<file path="src/rtl/ethernet_frame_transmitter.sv">
// rtl/ethernet_frame_transmitter.sv - Ethernet framer (preamble, SFD, payload, pad, optional FCS via ETHERNET_TX_FCS_INSERT_EN, gap)
module ethernet_frame_transmitter #(
  parameter int MINIMUM_PAYLOAD_BYTES  = 60,
  parameter int INTER_PACKET_GAP_BYTES = 12
) (
  input  logic       clock,
  input  logic       reset,
  input  logic       enable,
  input  logic [8:0] transmit_data,
  input  logic       transmit_data_enable,
  output logic       transmit_data_ready,
  output logic [7:0] transmit_byte,
  output logic       transmit_byte_valid,
  output logic       underrun_error,
  output logic       busy
);

  typedef enum logic [2:0] {
    IDLE,
    PREAMBLE,
    SFD,
    PAYLOAD,
    PAD,
    FCS,
    GAP
  } state_t;

  localparam logic [10:0] MIN_COUNT = 11'(MINIMUM_PAYLOAD_BYTES);
  localparam logic [7:0]  GAP_LAST  = 8'(INTER_PACKET_GAP_BYTES - 1);

`ifdef ETHERNET_TX_FCS_INSERT_EN
  localparam state_t AFTER_DATA = FCS;
`else
  localparam state_t AFTER_DATA = GAP;
`endif

  // The state register leads the output by one cycle: each state decides the
  // byte presented after the coming edge, so SFD and payload run without bubbles.
  state_t      state;
  logic [2:0]  preamble_count;
  logic [7:0]  gap_count;
  logic [10:0] byte_count;
  logic [10:0] count_next;

  // Payload-plus-pad counter saturates rather than wrapping.
  assign count_next = (byte_count == 11'd2047) ? byte_count : byte_count + 11'd1;

`ifdef ETHERNET_TX_FCS_INSERT_EN
  logic [31:0] crc;
  logic [31:0] fcs_word;
  logic [1:0]  fcs_index;

  // Reflected CRC-32 (0xEDB88320), one byte per call, LSB of the byte first.
  function automatic logic [31:0] crc_byte(input logic [31:0] c, input logic [7:0] d);
    logic [31:0] r;
    r = c ^ {24'd0, d};
    for (int i = 0; i < 8; i++) begin
      r = r[0] ? ((r >> 1) ^ 32'hEDB88320) : (r >> 1);
    end
    return r;
  endfunction

  assign fcs_word = ~crc;
`endif

  // Frame sequencer: all outputs are registered here.
  always_ff @(posedge clock) begin
    if (reset) begin
      state               <= IDLE;
      preamble_count      <= '0;
      gap_count           <= '0;
      byte_count          <= '0;
      transmit_data_ready <= 1'b0;
      transmit_byte       <= 8'h00;
      transmit_byte_valid <= 1'b0;
      underrun_error      <= 1'b0;
      busy                <= 1'b0;
`ifdef ETHERNET_TX_FCS_INSERT_EN
      crc                 <= 32'hFFFFFFFF;
      fcs_index           <= '0;
`endif
    end else begin
      underrun_error      <= 1'b0;
      transmit_byte_valid <= 1'b0;
      transmit_byte       <= 8'h00;
      if (state != GAP) gap_count <= '0;
`ifdef ETHERNET_TX_FCS_INSERT_EN
      if (state != FCS) fcs_index <= '0;
`endif
      case (state)
        IDLE: begin
          if (enable && transmit_data_enable) begin
            state               <= PREAMBLE;
            busy                <= 1'b1;
            transmit_byte       <= 8'h55;
            transmit_byte_valid <= 1'b1;
            preamble_count      <= 3'd1;
            byte_count          <= '0;
`ifdef ETHERNET_TX_FCS_INSERT_EN
            crc                 <= 32'hFFFFFFFF;
`endif
          end
        end
        PREAMBLE: begin
          transmit_byte       <= 8'h55;
          transmit_byte_valid <= 1'b1;
          preamble_count      <= preamble_count + 3'd1;
          if (preamble_count == 3'd6) state <= SFD;
        end
        SFD: begin
          transmit_byte       <= 8'hD5;
          transmit_byte_valid <= 1'b1;
          transmit_data_ready <= 1'b1;
          state               <= PAYLOAD;
        end
        PAYLOAD: begin
          if (transmit_data_enable) begin
            transmit_byte       <= transmit_data[7:0];
            transmit_byte_valid <= 1'b1;
            byte_count          <= count_next;
`ifdef ETHERNET_TX_FCS_INSERT_EN
            crc                 <= crc_byte(crc, transmit_data[7:0]);
`endif
            if (transmit_data[8]) begin
              transmit_data_ready <= 1'b0;
              if (count_next < MIN_COUNT) state <= PAD;
              else                        state <= AFTER_DATA;
            end
          end else begin
            // Underrun: abandon the frame without pad or FCS.
            transmit_data_ready <= 1'b0;
            underrun_error      <= 1'b1;
            state               <= GAP;
          end
        end
        PAD: begin
          transmit_byte_valid <= 1'b1;
          byte_count          <= count_next;
`ifdef ETHERNET_TX_FCS_INSERT_EN
          crc                 <= crc_byte(crc, 8'h00);
`endif
          if (count_next >= MIN_COUNT) state <= AFTER_DATA;
        end
`ifdef ETHERNET_TX_FCS_INSERT_EN
        FCS: begin
          transmit_byte       <= fcs_word[{fcs_index, 3'b000} +: 8];
          transmit_byte_valid <= 1'b1;
          fcs_index           <= fcs_index + 2'd1;
          if (fcs_index == 2'd3) state <= GAP;
        end
`endif
        GAP: begin
          if (gap_count == GAP_LAST) begin
            state <= IDLE;
            busy  <= 1'b0;
          end else begin
            gap_count <= gap_count + 8'd1;
          end
        end
        default: begin
          state <= IDLE;
          busy  <= 1'b0;
        end
      endcase
    end
  end

endmodule

</file>
<file path="config.mk">
export PLATFORM = ihp-sg13g2
export DESIGN_NAME = ethernet_frame_transmitter
export DESIGN_NICKNAME = d
export VERILOG_FILES = /design/src/rtl/ethernet_frame_transmitter.sv
export SDC_FILE = /design/constraint.sdc
export NUM_CORES = 1
export LEC_CHECK = 0
export BUFFER_PORTS_ARGS = -buffer_cell sg13g2_buf_2
export CAP_MARGIN = 20
export CELL_PAD_IN_SITES_DETAIL_PLACEMENT = 1
export CELL_PAD_IN_SITES_GLOBAL_PLACEMENT = 1
export CORE_ASPECT_RATIO = 0.9
export CORE_MARGIN = 20
export CORE_UTILIZATION = 31
export DETAILED_ROUTE_END_ITERATION = 7
export HOLD_SLACK_MARGIN = 0.1
export PLACE_DENSITY_LB_ADDON = 0.1
export SYNTH_ARGS = -nofsm -noshare
export SYNTH_HDL_FRONTEND = slang
export SYNTH_SLANG_ARGS = --single-unit
</file>
<file path="constraint.sdc">
create_clock -name clock -period 1.9 [get_ports clock]
set_clock_uncertainty 0.2 [all_clocks]
set_input_delay 0.285 -clock clock [delete_from_list [all_inputs] [get_ports clock]]
set_output_delay 0.285 -clock clock [all_outputs]
set_load 0.1 [all_outputs]
</file>
==> out/results.ini, run 1 <==
[floorplan]
start_util = 0.322
dieArea_um2 = 21600
num_rows = 26
core_um2 = 11000
io_pins = 25
die_width_um = 153
die_height_um = 142
well_tap_count = 0

[pwr]
intPower_mw = 1.32
power-per-cell-area_nw_per_um2 = 384
pwr-share-comb = 0.109
switching_share = 0.194
ir_drop_uv = 6250
seq_power_share = 0.670
p_sw_mw = 0.318
p_leak_nw = 412
total_power_mw = 1.63
power_frac_clock = 0.221

[grt]
grt_max_degree = 9
metal2_usage = 0.103
grt_pass1_wl_um = 10600
use_metal4 = 0
top_usage_layer = Metal2
overflow = 0
metal3_usage = 0.0739
grt.total_usage = 0.0433
grt_pass1_vias = 1748
antenna_found_initial = 0

[worst_setup_path]
crit_type = input pin to flip-flop
critPathCaptureType = flip-flop
cp-start-kind = input pin
cp_max_fo = 8
arrival_ps = 1510
critPathRequiredTime_ps = 1800

[cells_and_area]
fillers = 808
drive_above_1_share = 0.128
multi_input_area_um2 = 1530
utilization = 0.385
n_antenna_cell = 0
layout.nets = 309
area_growth_pct = 19.8
regArea_um2 = 1810
final_cell_mix = 37 x dfrbpq_1, 37 x tiehi, 24 x nor2_1, 24 x buf_2, 23 x a21oi_1

[cts]
cts_tree = built
h-tree-depth = 3
cts.sinks = 37
clkLatencyLatePin_ps = 230
clock_path_buffers = 2
path_clk_slew_ps = 40
cts_root_buffer = buf_4
cts_resized = 0
cts-buffers-inserted = 9

[routing]
final_antenna_net_count = 0
viasPerCell = 5.62
first_iter_violations = 86
wl_um = 6610
drc = 0
wl_per_cell_um = 22.3
vias = 1669
dr.pass1.iters = 4

[sta]
max_freq_ghz = 0.621
finalCritPeriodShare = 0.848
drv_fanout = 0
period_needed_ps = 1610
tns_ps = 0
fin_hold_ws_ps = 101
slew_headroom = 0.862
setup_viol = 0
hold_violations = 0
rsz0062_at_grt = false
worst_pin_slew_ps = 347
slew_viol_final = 0

[yosys]
yosysSeqAreaShare = 0.511
ys_types = 31
syn_avg_cell_area_um2 = 16.4
synth_ff_type = dfrbpq_1
synth.cell_area_um2 = 3550
yosysWarnings = 1
yosys_register_bits = 37
synthCells = 217

[placed_design]
place.gp.congestion = 0.489
dpl.hpwl_um = 5040
portBuffers = 24

[worst_hold_path]
hp-class = flip-flop to flip-flop

[run_status]
status = complete, no violations

[flow_run]
max_cap_violations = 0

==> worst paths after layout <==
| check | startpoint | endpoint | slack (ps) | depth (start not counted) |
|---|---|---|---|---|
| setup / recovery | transmit_data_enable | byte_count[9]$_SDFFE_PP0P_ | 290 | 8 |
| hold / removal | byte_count[8]$_SDFFE_PP0P_ | byte_count[8]$_SDFFE_PP0P_ | 100 | 2 |
| setup reg to reg | byte_count[0]$_SDFFE_PP0P_ | state[1]$_SDFFE_PP0P_ | 300 | 6 |
| hold reg to reg | byte_count[8]$_SDFFE_PP0P_ | byte_count[8]$_SDFFE_PP0P_ | 100 | 2 |
==> cells by family (layout without fill, tap and decap cells) <==
kind of cell / Yosys count / count (layout) / share of synthesized area
muxes: 2 / 2 / 0.0102
xor gates and xnor gates: 9 / 9 / 0.0368
and+or+nand+nor: 96 / 96 / 0.238
other: 1 / 37 / 0.00204
buffers and inverters: 20 / 64 / 0.0552
AOI/OAI and AO/OA: 52 / 52 / 0.147
DFF: 37 / 37 / 0.511
==> area by class of cell <==
type	count	share of cell area
multi-input cells	159	0.361
clock buffers	9	0.0307
flip-flops and latches	37	0.426
clock inverters	3	0.00384
inverters	11	0.0141
tie cells	37	0.0631
repair buffers	41	0.101
==> through the flow <==
stage | setup slack, ps | area, µm² | std cells
floorplan | 474 | 3810 | 253
global placement | 408 | 3960 | 276
detailed placement | 341 | 3960 | 276
CTS | 293 | 4250 | 297
global route | 237 | 4250 | 297
finish | 289 | 4250 | 297
==> timing repair <==
action / CTS / global route
hold buffers: 9 / 0
hold endpoints to repair: 9 / 0
setup buffers: 0 / 0
==> per-layer routing <==
| metal | routed length [µm] | part of all wire |
|---|---|---|
| Metal4 | 97 | 0.015 |
| Metal5 | 5 | 0.00076 |
| Metal2 | 3270 | 0.49 |
| Metal3 | 3240 | 0.49 |
==> flip-flops by register name (all words and copies together) (netlist names) <==
register	flops
gap_count	8
transmit_byte	8
byte_count	11
state	3
busy	1
transmit_byte_valid	1
preamble_count	3
transmit_data_ready	1
underrun_error	1
==> cell usage after synthesis, types with 2 or more instances <==
master,number,area share
nand2_1,21,0.043
o21ai_1,13,0.033
or2_1,3,0.0077
mux2_1,2,0.010
a21o_1,4,0.014
nor3_1,14,0.036
and2_1,6,0.015
nand3_1,10,0.026
a221oi_1,3,0.012
a22oi_1,8,0.024
xor2_1,7,0.029
nor2_1,24,0.049
xnor2_1,2,0.0082
and3_1,3,0.011
a21oi_1,23,0.059
dfrbpq_1,37,0.51
nand4_1,2,0.0061
or3_1,2,0.0072
nand3b_1,3,0.011
buf_8,2,0.013
nor4_1,2,0.0061
nor2b_1,2,0.0051
buf_1,6,0.012
inv_1,11,0.017
==> power by group through the flow <==
| stage | combinational, mW | sequential (mW) | clock [mW] |
|---|---|---|---|
| 2_1_floorplan | 0.0734 | 1.16 | 0 |
| 3_3_place_gp | 0.169 | 1.11 | 0 |
| 3_5_place_dp | 0.168 | 1.11 | 0 |
| 4_1_cts | 0.180 | 1.09 | 0.379 |
| 5_1_grt | 0.193 | 1.10 | 0.406 |
| 6_report | 0.178 | 1.10 | 0.362 |
==> critical path, cell delays in order <==
cell and delay (ps):
dlygate4sd3_1 340, buf_2 90, inv_1 90, nor2_2 160, a21o_2 150, and3_1 150, mux2_1 160, nor3_1 70
(Power assumes the default switching activity.)
==> run 2: changes to the inputs <==
==> constraint.sdc (replaced) <==
create_clock -name clock -period 1.7 [get_ports clock]
set_clock_uncertainty 0.2 [all_clocks]
set_input_delay 0.255 -clock clock [delete_from_list [all_inputs] [get_ports clock]]
set_output_delay 0.255 -clock clock [all_outputs]
set_load 0.1 [all_outputs]
==> out/results.ini, run 2 (synthesized netlist as in run 1, its figures left out) <==
[sta]
max_freq_ghz = 0.634
slew_viol_final = 0  ; unchanged
period_needed_ps = 1580
fin_hold_ws_ps = 108  ; +7.71 ps
drv_fanout = 0  ; unchanged
slew_headroom = 0.872  ; +0.0105
hold_violations = 0  ; unchanged
tns_ps = 0  ; unchanged
finalCritPeriodShare = 0.928
rsz0062_at_grt = false
setup_viol = 0  ; unchanged
worst_pin_slew_ps = 320  ; -26.3 ps

[placed_design]
portBuffers = 24  ; unchanged
dpl.hpwl_um = 5030  ; -0.31%
place.gp.congestion = 0.490  ; +0.27%
dp_cells = 281  ; +1.8%

[cts]
clkLatencyLatePin_ps = 230  ; about the same
path_clk_slew_ps = 40  ; about the same
cts-buffers-inserted = 9  ; unchanged
h-tree-depth = 3  ; unchanged
clock_path_buffers = 2  ; unchanged
cts.sinks = 37  ; unchanged
cts_resized = 0  ; unchanged
cts_root_buffer = buf_4
cts_tree = built

[routing]
wl_per_cell_um = 21.9  ; -1.4%
drc = 0  ; unchanged
vias = 1686  ; +1.0%
first_iter_violations = 49  ; -43%
dr.pass1.iters = 4  ; unchanged
final_antenna_net_count = 0  ; unchanged
wl_um = 6630  ; +0.26%
viasPerCell = 5.58  ; -0.65%

[pwr]
power-per-cell-area_nw_per_um2 = 432  ; +12%
ir_drop_uv = 3770  ; -40%
p_leak_nw = 412  ; about the same
total_power_mw = 1.85  ; +13%

[floorplan]
io_pins = 25  ; unchanged
core_um2 = 11000  ; unchanged
well_tap_count = 0  ; unchanged
die_height_um = 142  ; unchanged
die_width_um = 153  ; unchanged
start_util = 0.322  ; unchanged
dieArea_um2 = 21600  ; unchanged
num_rows = 26  ; unchanged

[cells_and_area]
utilization = 0.388  ; +0.00263
final_cell_mix = 37 x dfrbpq_1, 37 x tiehi, 24 x nor2_1, 24 x buf_2, 23 x a21oi_1
drive_above_1_share = 0.123  ; -0.00543
area_growth_pct = 20.6
n_antenna_cell = 0  ; unchanged
layout.nets = 314  ; +1.6%
post_layout_nonfiller_instances = 302  ; +1.7%
largest_register_ffs = 11  ; unchanged
top_register = byte_count
reg.largest.list = byte_count (11), gap_count (8), transmit_byte (8)

[grt]
grt_pass1_wl_um = 11100  ; +5.2%
antenna_found_initial = 0  ; unchanged
overflow = 0  ; unchanged
grt_max_degree = 9  ; unchanged
grt_pass1_vias = 1865  ; +6.7%
grt.total_usage = 0.0453  ; +0.00199

[worst_setup_path]
crit_family = simple AND/OR/NAND/NOR gates
slowest_delay_ps = 350  ; about the same
critPathRequiredTime_ps = 1600  ; -200 ps
path_buf_inv = 2  ; -1
crit_path_frequent_cell = nand2_1
arrival_ps = 1480  ; -30 ps
cp-start-kind = input pin
slowest_stage = dlygate4sd3_1
cp_max_fo = 5  ; -3
cp_cell_sequence = dlygate4sd3_1 > buf_2 > nand2_1 > nand2_1 > a21o_2 > and3_1 > mux2_1 > nor3_1
crit_type = input pin to flip-flop
critPathCaptureType = flip-flop

[flow_run]
max_cap_violations = 0  ; unchanged

[worst_hold_path]
hp-class = flip-flop to flip-flop

[run_status]
status = complete, no violations

==> run 2: area by class of cell <==
| class | instances | area [µm²] |
|---|---|---|
| Fill cell | 803 | 6760 |
| Sequential cell | 37 | 1810 |
| Multi-Input combinational cell | 159 | 1530 |
| Timing Repair Buffer | 46 | 459 |
| Tie cell | 37 | 269 |
| Clock buffer | 9 | 131 |
| Inverter | 11 | 59.9 |
| Clock inverter | 3 | 16.3 |
==> run 2: layer usage <==
metal | global-route usage | part of all wire | wire length, µm
Metal5 | 0 | 0.0027 | 18
Metal4 | 0 | 0.0032 | 21
Metal2 | 0.106 | 0.50 | 3330
Metal3 | 0.0786 | 0.49 | 3250
==> run 2: metrics by stage <==
step,setup WS [ps],cell area [µm²]
2_1_floorplan,274,3810
3_3_place_gp,228,3990
3_5_place_dp,230,3990
4_1_cts,134,4280
5_1_grt,60.8,4280
6_report,123,4280
==> run 2: worst paths after layout <==
path / slack (ps) / cells past startpoint / startpoint / to
max: 120 / 8 / transmit_data_enable / byte_count[9]$_SDFFE_PP0P_
min: 110 / 2 / byte_count[8]$_SDFFE_PP0P_ / byte_count[8]$_SDFFE_PP0P_
max reg2reg: 230 / 7 / byte_count[0]$_SDFFE_PP0P_ / state[1]$_SDFFE_PP0P_
min reg2reg: 110 / 2 / byte_count[8]$_SDFFE_PP0P_ / byte_count[8]$_SDFFE_PP0P_
==> run 2: worst reg2reg max path: stages (launching register included) <==
cell	delay [ps]
dfrbpq_1	250
nand3_1	210
nor3_1	120
buf_1	160
nor4_1	90
a22oi_1	90
o21ai_1	90
a221oi_1	130
==> run 2: where the power goes <==
group	total [mW]	switching [mW]	internal, mW
registers	1.22	0.0108	1.21
logic	0.202	0.140	0.0625
clock network	0.423	0.223	0.199
==> run 2: what timing repair did <==
action	CTS	global route
endpoints found under the hold margin	9	0
hold buffers	9	0
setup buffers	0	0
==> run 3: changes to the inputs <==
--- a/config.mk
+++ b/config.mk
@@ -9,7 +9,7 @@
 export CAP_MARGIN = 20
 export CELL_PAD_IN_SITES_DETAIL_PLACEMENT = 1
 export CELL_PAD_IN_SITES_GLOBAL_PLACEMENT = 1
-export CORE_ASPECT_RATIO = 0.9
+export CORE_ASPECT_RATIO = 2
 export CORE_MARGIN = 20
 export CORE_UTILIZATION = 31
 export DETAILED_ROUTE_END_ITERATION = 7
==> out/results.ini, run 3 (synthesized netlist as in run 1, its figures left out) <==
[sta]
finalCritPeriodShare = 0.927  ; about the same
setup_ws_ps = 124  ; +1.55 ps
worst_pin_slew_ps = 303  ; -17.5 ps
drv_fanout = 0  ; unchanged
slew_viol_final = 0  ; unchanged
setup_viol = 0  ; unchanged
hold_violations = 0  ; unchanged
rsz0062_at_grt = false
slew_headroom = 0.879  ; +0.00699
tns_ps = 0  ; unchanged
period_needed_ps = 1580  ; -1.55 ps
max_freq_ghz = 0.635  ; about the same

[run_status]
status = complete, no violations

[routing]
final_antenna_net_count = 0  ; unchanged
dr.pass1.iters = 4  ; unchanged
wl_um = 7090  ; +6.9%
first_iter_violations = 88  ; +80%
viasPerCell = 5.51  ; -1.3%
wl_per_cell_um = 22.9  ; +4.5%
drc = 0  ; unchanged
vias = 1703  ; +1.0%

[floorplan]
num_rows = 39  ; +50%
io_pins = 25  ; unchanged
dieArea_um2 = 22100  ; +2.3%
well_tap_count = 0  ; unchanged
die_height_um = 191  ; +35%
core_um2 = 11100  ; +0.64%
die_width_um = 116  ; -24%
start_util = 0.320  ; -0.00205

[cts]
cts_tree = built
h-tree-depth = 3  ; unchanged
cts-buffers-inserted = 9  ; unchanged
path_clk_slew_ps = 30  ; about the same
clock_path_buffers = 2  ; unchanged
clkLatencyLatePin_ps = 170  ; -60 ps
cts.sinks = 37  ; unchanged
cts_root_buffer = buf_8

[grt]
grt.total_usage = 0.0487  ; +0.00335
grt_pass1_vias = 1779  ; -4.6%
overflow = 0  ; unchanged
grt_max_degree = 9  ; unchanged
antenna_found_initial = 0  ; unchanged
grt_pass1_wl_um = 11300  ; +2.1%

[pwr]
ir_drop_uv = 4400  ; +17%
pwr-share-comb = 0.101  ; -0.008
total_power_mw = 2.06  ; +12%
power-per-cell-area_nw_per_um2 = 464  ; +7.5%
p_sw_mw = 0.388  ; +3.8%
intPower_mw = 1.67  ; +14%
seq_power_share = 0.595  ; -0.066
power_frac_clock = 0.304  ; +0.075
switching_share = 0.188  ; -0.0142
p_leak_nw = 408  ; -0.92%

[placed_design]
dpl.hpwl_um = 5700  ; +13%
portBuffers = 24  ; unchanged
post-place-ws_ps = 175  ; -54.7 ps
place.gp.congestion = 0.501  ; +2.3%

[worst_hold_path]
hp-class = flip-flop to flip-flop

[worst_setup_path]
critPathCaptureType = flip-flop
path_buf_inv = 3  ; +1
crit_family = buffers and inverters
arrival_ps = 1420  ; -60 ps
cp-start-kind = input pin
crit_type = input pin to flip-flop
cp_cell_sequence = dlygate4sd3_1 > buf_2 > inv_1 > nor2_2 > a21o_2 > and3_1 > mux2_1 > nor3_1
slowest_stage = dlygate4sd3_1
cp_max_fo = 5  ; unchanged
slowest_delay_ps = 360  ; about the same
critPathRequiredTime_ps = 1550  ; -50 ps

[cells_and_area]
fillers = 810  ; +0.87%
n_antenna_cell = 0  ; unchanged
final_cell_mix = 37 x dfrbpq_1, 37 x tiehi, 24 x nor2_1, 24 x buf_2, 23 x a21oi_1
layout.nets = 321  ; +2.2%
multi_input_area_um2 = 1540  ; +0.24%
top_register = byte_count
drive_above_1_share = 0.123  ; +0.000461
largest_register_ffs = 11  ; unchanged
area_growth_pct = 25.2
reg.largest.list = byte_count (11), gap_count (8), transmit_byte (8)
regArea_um2 = 1810  ; unchanged

[flow_run]
max_cap_violations = 0  ; unchanged

[run 3: metal layers]
| metal | vias to the layer above | share of wire | GRT usage | wire (µm) |
|---|---|---|---|---|
| Metal1 | 935 | - | - | - |
| Metal2 | 738 | 0.64 | 0.153 | 4530 |
| Metal3 | 30 | 0.32 | 0.0534 | 2240 |
| Metal4 | 0 | 0.045 | 0.00373 | 318 |
| Metal5 | - | 0 | 0 | 0 |
[run 3: power by group through the flow]
stage	Combinational, mW	Clock [mW]	Sequential [mW]
after floorplan	0.0820	0	1.30
after global placement	0.195	0	1.24
after detailed placement	0.195	0	1.24
after CTS	0.210	0.652	1.23
after global routing	0.227	0.686	1.23
final	0.208	0.627	1.23
[run 3: worst reg2reg max path: cells and delay by family (launching register included)]
family	cells	stage delay (ps)
AOI/OAI and AO/OA	3	320
and+or+nand+nor	3	650
DFF	1	250
[run 3: cell type report]
class	instances	area share
inverter	11	0.0135
sequential	37	0.408
clock buffer	9	0.0478
tie	37	0.0604
multi-input combinational	159	0.346
clock inverter	3	0.00367
timing repair buffer	53	0.121
[run 3: final timing paths]
kind,startpoint,to,slack (ps),cells past startpoint
max,transmit_data_enable,byte_count[9]$_SDFFE_PP0P_,120,8
max reg2reg,byte_count[0]$_SDFFE_PP0P_,state[1]$_SDFFE_PP0P_,160,6
min,transmit_data_ready$_SDFFE_PP0P_,transmit_data_ready$_SDFFE_PP0P_,100,2
min reg2reg,transmit_data_ready$_SDFFE_PP0P_,transmit_data_ready$_SDFFE_PP0P_,100,2
[run 3: per-stage QoR]
step / area, µm² / hold WS, ps / std cells / utilization
floorplan: 3810 / 71.3 / 253 / -
global placement: 4000 / 85.7 / 283 / 0.360
detailed placement: 4000 / 86.6 / 283 / 0.360
CTS: 4430 / 111 / 307 / 0.398
global route: 4450 / 119 / 309 / 0.400
finish: 4450 / 104 / 309 / 0.400
[run 3: timing repair]
item / in CTS / in global routing
resized for setup: 0 / 1
hold buffers: 12 / 0
endpoints found under the setup margin: 0 / 2
setup buffers: 0 / 2
hold endpoints to repair: 12 / 0
